`config.mk`:
```
export PLATFORM = asap7
export DESIGN_NAME = instruction_fetch_unit
export DESIGN_NICKNAME = d
export VERILOG_FILES = /design/src/rtl/instruction_fetch_unit.sv
export SDC_FILE = /design/constraint.sdc
export NUM_CORES = 1
export LEC_CHECK = 0
export ABC_AREA = 0
export BUFFER_PORTS_ARGS = -buffer_cell BUFx2_ASAP7_75t_R
export CAP_MARGIN = 15
export CORE_MARGIN = 1
export CORE_UTILIZATION = 30
export CORNER = TC
export CTS_CLUSTER_DIAMETER = 15
export DETAILED_ROUTE_END_ITERATION = 8
export GPL_TIMING_DRIVEN = 0
export PLACE_DENSITY = 0.49
export SLEW_MARGIN = 20
export SYNTH_ARGS = -nofsm -noshare
export SYNTH_HDL_FRONTEND = slang
export SYNTH_SLANG_ARGS = --single-unit
```
`constraint.sdc`:
```
# times in ps, capacitances in fF
create_clock -name Clk -period 470 [get_ports Clk]
set_input_delay 47 -clock Clk [delete_from_list [all_inputs] [get_ports Clk]]
set_output_delay 47 -clock Clk [all_outputs]
set_load 1 [all_outputs]
```
`src/rtl/instruction_fetch_unit.sv`:
```
// ---------------------------------------------------------------------------
// instruction_fetch_unit
//
// Instruction fetch stage for a MIPS32 pipeline. The unit owns the PC and
// drives it to a combinational instruction memory. It captures the returned
// word into the IF/ID pipeline register. It also applies redirects, stalls,
// flushes and halt requests from downstream, and counts valid fetches.
//
// Ports
//   Clk              : clock; all state updates on the rising edge
//   Rst_n            : asynchronous active-low reset
//   Stall            : hold PC and the IF/ID register
//   Flush            : bubble IF/ID on this edge
//   BranchTaken      : branch resolved taken in ID
//   BranchTarget     : branch destination (low two bits forced to 00)
//   Jump             : J-type jump decoded in ID
//   JumpIndex        : 26-bit instr_index of the jump
//   Halt             : stop fetching until reset
//   Instruction      : memory word for the current Address
//   Address          : current PC, straight from the PC register
//   IfId_Instruction : registered instruction to ID
//   IfId_PCPlus4     : registered PC+4 of that instruction
//   IfId_Valid       : IF/ID holds a real instruction
//   Halted           : FSM is in HALTED (doubles as the state debug view)
//   MisalignErr      : sticky, set when a taken branch target was unaligned
//   FetchCount       : number of instructions latched with IfId_Valid = 1
//
// Handshake: this stage has no ready/valid back-pressure of its own.
// IfId_Valid qualifies the IF/ID payload on every cycle. Stall is the only
// hold request, and it is honoured on the same edge it is sampled.
// ---------------------------------------------------------------------------
module instruction_fetch_unit #(
   parameter logic [31:0] RESET_PC  = 32'h0000_0000,
   parameter int          CNT_WIDTH = 32
) (
   input  logic                 Clk,
   input  logic                 Rst_n,
   input  logic                 Stall,
   input  logic                 Flush,
   input  logic                 BranchTaken,
   input  logic [31:0]          BranchTarget,
   input  logic                 Jump,
   input  logic [25:0]          JumpIndex,
   input  logic                 Halt,
   input  logic [31:0]          Instruction,
   output logic [31:0]          Address,
   output logic [31:0]          IfId_Instruction,
   output logic [31:0]          IfId_PCPlus4,
   output logic                 IfId_Valid,
   output logic                 Halted,
   output logic                 MisalignErr,
   output logic [CNT_WIDTH-1:0] FetchCount
);

   typedef enum logic {
      ST_RUN    = 1'b0,
      ST_HALTED = 1'b1
   } state_t;

   state_t                 state_q, state_d;
   logic [31:0]            pc_q, pc_d;
   logic [31:0]            ifid_instr_q, ifid_instr_d;
   logic [31:0]            ifid_pcp4_q, ifid_pcp4_d;
   logic                   ifid_valid_q, ifid_valid_d;
   logic                   misalign_q, misalign_d;
   logic [CNT_WIDTH-1:0]   fetch_cnt_q, fetch_cnt_d;
   logic [31:0]            pc_plus4;

   localparam logic [CNT_WIDTH-1:0] CNT_ONE = {{(CNT_WIDTH-1){1'b0}}, 1'b1};

   assign pc_plus4 = pc_q + 32'd4;

   // Next-state logic. Priority in RUN, highest first:
   // Halt, BranchTaken, Jump, Stall, then normal fetch.
   always_comb begin
      state_d      = state_q;
      pc_d         = pc_q;
      ifid_instr_d = ifid_instr_q;
      ifid_pcp4_d  = ifid_pcp4_q;
      ifid_valid_d = ifid_valid_q;
      misalign_d   = misalign_q;
      fetch_cnt_d  = fetch_cnt_q;

      if (state_q == ST_RUN) begin
         if (Halt) begin
            state_d      = ST_HALTED;
            ifid_valid_d = 1'b0;
         end else if (BranchTaken) begin
            // An unaligned target is still followed, rounded down to a word.
            pc_d         = {BranchTarget[31:2], 2'b00};
            ifid_valid_d = 1'b0;
            if (BranchTarget[1:0] != 2'b00) begin
               misalign_d = 1'b1;
            end
         end else if (Jump) begin
            // The region bits come from the jump's own PC+4, which sits in IF/ID.
            pc_d         = {ifid_pcp4_q[31:28], JumpIndex, 2'b00};
            ifid_valid_d = 1'b0;
         end else if (Stall) begin
            if (Flush) begin
               ifid_valid_d = 1'b0;
            end
         end else begin
            pc_d         = pc_plus4;
            ifid_instr_d = Instruction;
            ifid_pcp4_d  = pc_plus4;
            ifid_valid_d = !Flush;
            if (!Flush) begin
               fetch_cnt_d = fetch_cnt_q + CNT_ONE;
            end
         end
      end
   end

   always_ff @(posedge Clk or negedge Rst_n) begin
      if (!Rst_n) begin
         state_q      <= ST_RUN;
         pc_q         <= RESET_PC;
         ifid_instr_q <= 32'd0;
         ifid_pcp4_q  <= 32'd0;
         ifid_valid_q <= 1'b0;
         misalign_q   <= 1'b0;
         fetch_cnt_q  <= '0;
      end else begin
         state_q      <= state_d;
         pc_q         <= pc_d;
         ifid_instr_q <= ifid_instr_d;
         ifid_pcp4_q  <= ifid_pcp4_d;
         ifid_valid_q <= ifid_valid_d;
         misalign_q   <= misalign_d;
         fetch_cnt_q  <= fetch_cnt_d;
      end
   end

   assign Address          = pc_q;
   assign IfId_Instruction = ifid_instr_q;
   assign IfId_PCPlus4     = ifid_pcp4_q;
   assign IfId_Valid       = ifid_valid_q;
   assign Halted           = (state_q == ST_HALTED);
   assign MisalignErr      = misalign_q;
   assign FetchCount       = fetch_cnt_q;

endmodule
```
==> impl_metrics.env, run 1 <==
export IMPL_setup_viol=0
export IMPL_cts_sinks=127
export IMPL_ys_seq_area_frac=0.4778
export IMPL_syn_avg_cell_area_sq_um=0.1401
export IMPL_power_density_nw_per_um2=4348
export IMPL_grt_overflow_total=0
export IMPL_syn_to_final_growth_pct=38.42
export IMPL_drive_gt1_frac=0.4696
export IMPL_cp_required_ps=535
export IMPL_mostFrequentLayoutCell="BUFx2"
export IMPL_hold_buffers=89
export IMPL_num_io_pins=228
export IMPL_grt_pass1_vias=7819
export IMPL_port_buffer_count=223
export IMPL_grt_pass1_wl_mm=4.471
export IMPL_switching_share=0.2851
export IMPL_numCtsBuffers=17
export IMPL_cts_tree="built"
export IMPL_vdd_drop_max_v=0.001980
export IMPL_fin_crit_ps=417.7
export IMPL_cts_setup_buffers=0
export IMPL_cts_root_buf="BUFx4"
export IMPL_cts_buffer_depth=2
export IMPL_critPathCaptureType="flop"
export IMPL_internal_power_uw=433.4
export IMPL_power_frac_seq=0.331
export IMPL_max_clock_freq_ghz=2.394
export IMPL_switchingPower_uw=172.9
export IMPL_critPathKind="flop to flop"
export IMPL_ys_seq_elements=127
export IMPL_track_usage=0.08957
export IMPL_cts_resized=0
export IMPL_finalHoldViolCount=0
export IMPL_ys_async_sr_fraction=1.000
export IMPL_num_vias=8398
export IMPL_path_cells="OR5x1 > OR4x1 > BUFx2 > OR4x1 > OA21x2 > OR3x1 > AOI221x1"
export IMPL_wl_m3_mm=1.358
export IMPL_combPwrFrac=0.110
export IMPL_status="finished clean"
export IMPL_grt_max_degree=52
export IMPL_gp_congestion=0.5438
export IMPL_fp_dieH_microns=20.33
export IMPL_die_area_sq_um=413.1
export IMPL_synth_ff_type="DFFASRHQNx1"
export IMPL_tightest_slew_ps=205.3
export IMPL_fin_nets=1283
export IMPL_layout_common_cells="BUFx2 (355), INVx1 (133), DFFASRHQNx1 (127), TIEHIx1 (127), AO21x1 (70)"
export IMPL_relSlewSlack=0.3585
export IMPL_period_share=0.8888
export IMPL_wl_mm=3.035
export IMPL_ys_types=31
export IMPL_max_stage_delay_ps=82
export IMPL_rsz0062_at_grt="false"
export IMPL_place_hpwl_mm=2.256
export IMPL_drv_cap=0
export IMPL_crit_slowest_cell="DFFASRHQNx1"
export IMPL_start_util=0.3052
export IMPL_wl_m4_microns=273
export IMPL_fin_tns_setup_ps=0
export IMPL_design_core_area_sq_um=330.2
export IMPL_via_per_inst=6.300
export IMPL_die_w_microns=20.33
export IMPL_final_core_util=0.4224
export IMPL_syn_cell_area_sq_um=100.8
export IMPL_drc=0
export IMPL_crit_top_cell="OR4x1"
export IMPL_clkPwrFrac=0.559
export IMPL_antennaDiodeCount=0
export IMPL_clk_latency_ps=86
export IMPL_cp_arrival_ps=482
export IMPL_critPathLaunchType="flop"
export IMPL_drtIter0Drc=189
export IMPL_drtAntennaViolNets=0
export IMPL_yosys_warnings=1
export IMPL_p_leak_uw=0.1249
export IMPL_dr_pass1_iters=4
export IMPL_routedWlPerCell_microns=2.277
export IMPL_critPathTopFamily="simple AND/OR/NAND/NOR gates"
export IMPL_hold_path_class="input port to flop"
export IMPL_synthCells=719
export IMPL_crit_buf_inv=1
export IMPL_cts_clk_slew_worst_paths_ps=17
export IMPL_finalMaxSlewViolations=0
export IMPL_fill_cells=1853
export IMPL_clock_skew_ps=6.055
export IMPL_h_tree_depth=4
export IMPL_m2_length_mm=1.272
export IMPL_fp_row_count=67
export IMPL_worstPathMaxFanout=10
## power by group through the flow
| stage | clock [uW] | combinational, uW | sequential, uW |
|---|---|---|---|
| floorplan | 0 | 24.7 | 205 |
| global placement | 0 | 51.6 | 206 |
| detailed placement | 0 | 54.1 | 205 |
| CTS | 347 | 65.9 | 201 |
| global route | 357 | 70.2 | 200 |
| finish | 339 | 66.5 | 201 |
## stage by stage
stage	power [uW]	area, sq um	worst slack (ps)	hold WS [ps]	cells
5_1_grt	628.2	139.5	42.04	0.8341	1333
6_report	606.4	139.5	52.27	5.808	1333
3_5_place_dp	259.5	127.5	53.33	56.92	1207
4_1_cts	613.2	139.1	54.62	0.2396	1328
2_1_floorplan	230.0	106.4	76.48	25.84	848
3_3_place_gp	257.5	126.6	54.04	56.70	1205
## Yosys cell counts (14+ instances only)
library cell	number	area, sq um
AND2x2	58	5.074
AO21x1	70	6.124
BUFx2	36	2.624
DFFASRHQNx1	127	48.14
INVx1	133	5.817
NAND2x1	28	2.449
NOR2x1	14	1.225
OA211x2	20	2.333
OA21x2	29	2.960
OAI21x1	23	2.683
OR2x2	17	1.487
OR3x1	45	3.937
OR4x1	14	1.429
XNOR2x2	36	5.774
## registers in the layout, indices dropped and copies added, names as in the netlist
signal            count
Halted                1
IfId_PCPlus4         30
MisalignErr           1
IfId_Instruction     32
IfId_Valid            1
FetchCount           32
Address              30
## metal layers
layer	vias up	share of wire	global-route usage
M1	3144	-	-
M2	4675	0.42	0.2097
M3	457	0.45	0.1676
M4	122	0.090	0.03542
M5	0	0.043	0.02853
M6	0	0	0
M7	-	0	0
## area by class of cell
cell class | instances | area, sq um | area share
flip-flops and latches | 127 | 48.14 | 0.3452
well taps | 134 | 3.907 | 0.02802
clock buffers | 25 | 4.549 | 0.03262
tie cells | 131 | 5.730 | 0.04108
clock inverters | 7 | 0.5832 | 0.004181
multi-input cells | 418 | 43.71 | 0.3134
plain buffers | 39 | 3.003 | 0.02153
inverters | 133 | 5.817 | 0.04171
repair buffers | 319 | 24.03 | 0.1723
## worst register-to-register path, delay by kind of cell (launching register included)
family / cells / stage delay [ps]
AO/OA/AOI/OAI: 2 / 52
buffers and inverters: 1 / 45
flip-flops: 1 / 82
AND/OR/NAND/NOR: 4 / 217
## logic make-up (layout without fill, tap and decap cells)
family	Yosys count	in the layout	share of synthesized area
AND/OR/NAND/NOR	203	203	0.1829
buffers and inverters	172	523	0.08754
XOR/XNOR	41	41	0.06584
other	2	131	0.0008682
flip-flops	127	127	0.4778
AO/OA/AOI/OAI	174	174	0.1851
## path summary, 6_finish.rpt
check	start	end	slack [ps]	depth (start not counted)
hold reg to reg	IfId_PCPlus4[24]	IfId_PCPlus4[24]	56	1
max in group asynchronous	Rst_n	Address[25]	367	4
min in group asynchronous	Rst_n	FetchCount[6]	9	4
setup / recovery	Address[2]	Address[24]	52	7
setup reg to reg	Address[2]	Address[24]	52	7
hold / removal	BranchTarget[24]	Address[24]	6	4
(Power assumes the default switching activity.)
==> run 2, diff against run 1 <==
--- a/config.mk
+++ b/config.mk
@@ -15,6 +15,7 @@
 export DETAILED_ROUTE_END_ITERATION = 8
 export GPL_TIMING_DRIVEN = 0
 export PLACE_DENSITY = 0.49
+export RECOVER_POWER = 50
 export SLEW_MARGIN = 20
 export SYNTH_ARGS = -nofsm -noshare
 export SYNTH_HDL_FRONTEND = slang
==> impl_metrics.env, run 2 (synthesized netlist as in run 1, its figures left out) <==
export IMPL_critPathKind="flop to flop"
export IMPL_syn_to_final_growth_pct=37.66
export IMPL_clock_skew_ps=6.244
export IMPL_timing_reg2reg_setup_slack_ps=51
export IMPL_numCtsBuffers=17
export IMPL_mostFrequentLayoutCell="BUFx2"
export IMPL_worstPathMaxFanout=10
export IMPL_clk_latency_ps=86
export IMPL_wl_m4_microns=278
export IMPL_h_tree_depth=4
export IMPL_routedWlPerCell_microns=2.281
export IMPL_drtIter0Drc=179
export IMPL_hold_path_class="input port to flop"
export IMPL_setup_viol=0
export IMPL_finalHoldViolCount=0
export IMPL_place_hpwl_mm=2.256
export IMPL_wl_mm=3.040
export IMPL_pre_cts_slack_ps=53.33
export IMPL_fp_row_count=67
export IMPL_critPathCaptureType="flop"
export IMPL_critPathLaunchType="flop"
export IMPL_die_w_microns=20.33
export IMPL_relSlewSlack=0.2279
export IMPL_grt_max_degree=52
export IMPL_cts_buffer_depth=2
export IMPL_cp_arrival_ps=484
export IMPL_drv_cap=0
export IMPL_m2_length_mm=1.267
export IMPL_tightest_slew_ps=247.1
export IMPL_design_core_area_sq_um=330.2
export IMPL_via_per_inst=6.299
export IMPL_period_share=0.8919
export IMPL_finalMaxSlewViolations=0
export IMPL_layout_common_cells="BUFx2 (358), INVx1 (133), DFFASRHQNx1 (127), TIEHIx1 (127), AO21x1 (70)"
export IMPL_cts_tree="built"
export IMPL_dr_pass1_iters=4
export IMPL_num_io_pins=228
export IMPL_cts_clk_slew_worst_paths_ps=17
export IMPL_rsz0062_at_grt="false"
export IMPL_start_util=0.3052
export IMPL_grt_pass1_vias=7819
export IMPL_fp_dieH_microns=20.33
export IMPL_p_leak_uw=0.1235
export IMPL_drtAntennaViolNets=0
export IMPL_fin_tns_setup_ps=0
export IMPL_grt_pass1_wl_mm=4.471
export IMPL_num_vias=8396
export IMPL_gp_congestion=0.5438
export IMPL_drive_gt1_frac=0.4696
export IMPL_cts_root_buf="BUFx4"
export IMPL_vdd_drop_max_v=0.001978
export IMPL_status="finished clean"
export IMPL_cts_setup_buffers=0
export IMPL_cp_required_ps=535
export IMPL_power_density_nw_per_um2=4356
export IMPL_worst_slack_ps=50.81
export IMPL_multi_input_area_sq_um=43.71
export IMPL_fill_cells=1857
export IMPL_fin_nets=1283
export IMPL_fin_crit_ps=419.2
export IMPL_cts_sinks=127
export IMPL_grt_overflow_total=0
export IMPL_port_buffer_count=223
export IMPL_seqCellArea_sq_um=48.14
export IMPL_die_area_sq_um=413.1
export IMPL_wl_m3_mm=1.364
export IMPL_drc=0
export IMPL_max_clock_freq_ghz=2.386
export IMPL_antennaDiodeCount=0
export IMPL_track_usage=0.08957
-- run 2: changes by cell type in the layout (fill, tap and decap cells not counted) --
cell    change
BUFx4       +1
BUFx2       +3
BUFx5       -1
BUFx3       -1
BUFx24      -2
-- run 2: cell type report --
class,instances,share of cell area
Sequential cell,127,0.3471
Multi-Input combinational cell,418,0.3151
Timing Repair Buffer,319,0.1679
Inverter,133,0.04194
Tie cell,131,0.04131
Clock buffer,25,0.03279
Tap cell,134,0.02817
Buffer,39,0.02155
Clock inverter,7,0.004204
-- run 2: path summary, 6_finish.rpt --
kind                                  startpoint                  end  depth (start not counted)
worst min-delay path            BranchTarget[24]          Address[24]                          4
worst max register to register        Address[2]          Address[24]                          7
max in group asynchronous                  Rst_n  IfId_Instruction[5]                          5
worst max-delay path                  Address[2]          Address[24]                          7
worst min register to register  IfId_PCPlus4[24]     IfId_PCPlus4[24]                          1
min in group asynchronous                  Rst_n        FetchCount[5]                          4
-- run 2: through the flow --
| stage | instance area [sq um] | hold WS, ps | power (uW) | cells | utilization |
|---|---|---|---|---|---|
| 3_3_place_gp | 126.6 | 56.70 | 257.5 | 1205 | 0.3833 |
| 6_report | 138.7 | 5.282 | 604.2 | 1333 | 0.4201 |
| 5_1_grt | 138.7 | 0.8341 | 626.1 | 1333 | 0.4201 |
| 4_1_cts | 139.1 | 0.2396 | 613.2 | 1328 | 0.4213 |
| 2_1_floorplan | 106.4 | 25.84 | 230.0 | 848 | - |
| 3_5_place_dp | 127.5 | 56.92 | 259.5 | 1207 | 0.3861 |
-- run 2: critical path, cell delays in order (launching register included) --
cell and delay, ps:
DFFASRHQNx1 82, OR5x1 63, OR4x1 58, BUFx2 45
OR4x1 65, OA21x2 36, OR3x1 31, AOI221x1 15
-- run 2: what timing repair did --
action	CTS	global route
hold buffers	89	5
gates resized for setup	0	0
endpoints found under the hold margin	81	4
-- run 2: per-layer routing --
layer | track usage | up-vias | share of wire
M7 | 0 | - | 0
M5 | 0.02853 | 0 | 0.043
M2 | 0.2097 | 4665 | 0.42
M6 | 0 | 0 | 0
M3 | 0.1676 | 466 | 0.45
M1 | - | 3144 | -
M4 | 0.03542 | 121 | 0.091
-- run 2: report_power, final --
group          leakage, uW  switching, uW  total [uW]  internal, uW
logic               0.0964           33.8        64.3          30.4
registers           0.0198           1.64         201           199
clock network      0.00730            137         339           202
total                0.123            173         604           431
==> run 3, diff against run 2 <==
--- a/config.mk
+++ b/config.mk
@@ -8,13 +8,15 @@
 export ABC_AREA = 0
 export BUFFER_PORTS_ARGS = -buffer_cell BUFx2_ASAP7_75t_R
 export CAP_MARGIN = 15
+export CELL_PAD_IN_SITES_DETAIL_PLACEMENT = 0
+export CELL_PAD_IN_SITES_GLOBAL_PLACEMENT = 1
 export CORE_MARGIN = 1
 export CORE_UTILIZATION = 30
 export CORNER = TC
 export CTS_CLUSTER_DIAMETER = 15
 export DETAILED_ROUTE_END_ITERATION = 8
 export GPL_TIMING_DRIVEN = 0
-export PLACE_DENSITY = 0.49
+export PLACE_DENSITY = 0.6
 export RECOVER_POWER = 50
 export SLEW_MARGIN = 20
 export SYNTH_ARGS = -nofsm -noshare
==> impl_metrics.env, run 3 (synthesized netlist as in run 1, its figures left out) <==
export IMPL_status="finished clean"
export IMPL_syn_to_final_growth_pct=37.38
export IMPL_wl_mm=3.088
export IMPL_vdd_drop_max_v=0.002434
export IMPL_start_util=0.3052
export IMPL_multi_input_area_sq_um=43.71
export IMPL_fp_dieH_microns=20.33
export IMPL_cts_sinks=127
export IMPL_r2r_cells=7
export IMPL_timing_reg2reg_setup_slack_ps=51
export IMPL_hold_path_class="input port to flop"
export IMPL_finalNonFillerCells=1329
export IMPL_drc=0
export IMPL_grt_pass1_wl_mm=4.484
export IMPL_cts_resized=0
export IMPL_grt_overflow_total=0
export IMPL_p_leak_uw=0.1229
export IMPL_dr_pass1_iters=4
export IMPL_gp_congestion=0.5561
export IMPL_critPathKind="flop to flop"
export IMPL_min_path_cells=4
export IMPL_clock_skew_ps=6.040
export IMPL_place_hpwl_mm=2.294
export IMPL_track_usage=0.08995
export IMPL_dp_cells=1207
export IMPL_finalMaxSlewViolations=0
export IMPL_antennaDiodeCount=0
export IMPL_clkPwrFrac=0.561
export IMPL_setup_viol=0
export IMPL_holdPathEnd="Address[12]"
export IMPL_period_share=0.8915
export IMPL_final_core_util=0.4192
export IMPL_port_buffer_count=223
export IMPL_seqCellArea_sq_um=48.14
export IMPL_numCtsBuffers=17
export IMPL_crit_top_cell="OR4x1"
export IMPL_cts_buffer_depth=2
export IMPL_cts_tree="built"
export IMPL_cts_root_buf="BUFx4"
export IMPL_routedWlPerCell_microns=2.324
export IMPL_combPwrFrac=0.106
export IMPL_layout_common_cells="BUFx2 (352), INVx1 (133), DFFASRHQNx1 (127), TIEHIx1 (127), AO21x1 (70)"
export IMPL_startpoint="Address[2]"
export IMPL_switching_share=0.2990
export IMPL_crit_slowest_cell="DFFASRHQNx1"
export IMPL_die_w_microns=20.33
export IMPL_h_tree_depth=4
export IMPL_rsz0062_at_grt="false"
export IMPL_via_per_inst=6.293
export IMPL_internal_power_uw=423.1
export IMPL_cp_arrival_ps=481
export IMPL_drive_gt1_frac=0.4678
export IMPL_grt_pass1_vias=7780
export IMPL_fin_nets=1279
export IMPL_fin_crit_ps=419.0
export IMPL_critPathCaptureType="flop"
export IMPL_worstPathMaxFanout=10
export IMPL_relSlewSlack=0.1623
export IMPL_drv_cap=0
export IMPL_worst_r2r_endpoint="Address[24]"
export IMPL_worstHoldStart="JumpIndex[10]"
export IMPL_power_frac_seq=0.332
export IMPL_switchingPower_uw=180.5
export IMPL_cts_clk_slew_worst_paths_ps=15
export IMPL_mostFrequentLayoutCell="BUFx2"
export IMPL_drtIter0Drc=157
export IMPL_max_clock_freq_ghz=2.387
export IMPL_clk_latency_ps=86
export IMPL_design_core_area_sq_um=330.2
export IMPL_power_density_nw_per_um2=4362
export IMPL_max_stage_delay_ps=83
export IMPL_num_io_pins=228
export IMPL_fill_cells=1851
export IMPL_drtAntennaViolNets=0
export IMPL_tightest_slew_ps=268.1
export IMPL_finalHoldViolCount=0
export IMPL_path_cells="OR5x1 > OR4x1 > BUFx2 > OR4x1 > OA21x2 > OR3x1 > AOI221x1"
export IMPL_die_area_sq_um=413.1
export IMPL_grt_max_degree=54
export IMPL_critPathLaunchType="flop"
export IMPL_num_vias=8363
export IMPL_fp_row_count=67
export IMPL_fin_tns_setup_ps=0
export IMPL_reg2reg_from="Address[2]"
export IMPL_cp_required_ps=532
run 3: changes by cell type in the layout (fill, tap and decap cells not counted):
cell and change:
INVx6 +3, BUFx2 -6, BUFx10 -1
run 3: worst max-delay path by stage:
stage	cells past startpoint	slack, ps	end
after floorplan	8	76	FetchCount[27]
after CTS	7	48	Address[24]
after detailed placement	7	49	Address[24]
final	7	51	Address[24]
after global routing	7	38	Address[24]
after global placement	7	48	Address[24]
run 3: power groups by stage:
stage / clock network (uW) / registers [uW] / logic, uW
floorplan: 0 / 205 / 24.7
global placement: 0 / 206 / 51.3
detailed placement: 0 / 205 / 53.8
CTS: 345 / 201 / 65.1
global route: 357 / 200 / 68.0
finish: 339 / 201 / 64.2
run 3: cell type report:
cell class,instances,share of cell area
Tap cell,134,0.02823
Clock inverter,10,0.006741
Multi-Input combinational cell,418,0.3158
Buffer,39,0.02159
Timing Repair Buffer,315,0.1661
Clock buffer,22,0.03033
Sequential cell,127,0.3478
Inverter,133,0.04203
Tie cell,131,0.04139
run 3: per-stage QoR:
step	total power [uW]	hold slack, ps	cell area [sq um]	worst slack (ps)
floorplan	230.0	25.84	106.4	76.48
global placement	257.2	56.86	126.6	48.50
detailed placement	259.3	57.02	127.5	49.33
CTS	610.3	0.1721	138.3	48.01
global route	625.1	0.1801	138.4	38.31
finish	603.8	4.198	138.4	51.02
run 3: worst max-delay path: cells and delay by family, from the launching register on:
family | cells | cell delay, ps
AOI/OAI and AO/OA | 2 | 51
buffers and inverters | 1 | 43
DFF | 1 | 83
and+or+nand+nor | 4 | 217
run 3: layer usage:
metal  vias to the layer above  wire length, microns  track usage
M1                        3135                     -            -
M2                        4669                  1290       0.2095
M3                         422                  1387       0.1673
M4                         135                   254      0.03457
M5                           2                   155      0.03220
M6                           0                     0            0
M7                           -                     0            0
run 3: timing repair:
action / 4_1_cts / 5_1_grt
hold buffers: 78 / 12
hold endpoints to repair: 68 / 9
setup buffers: 0 / 0
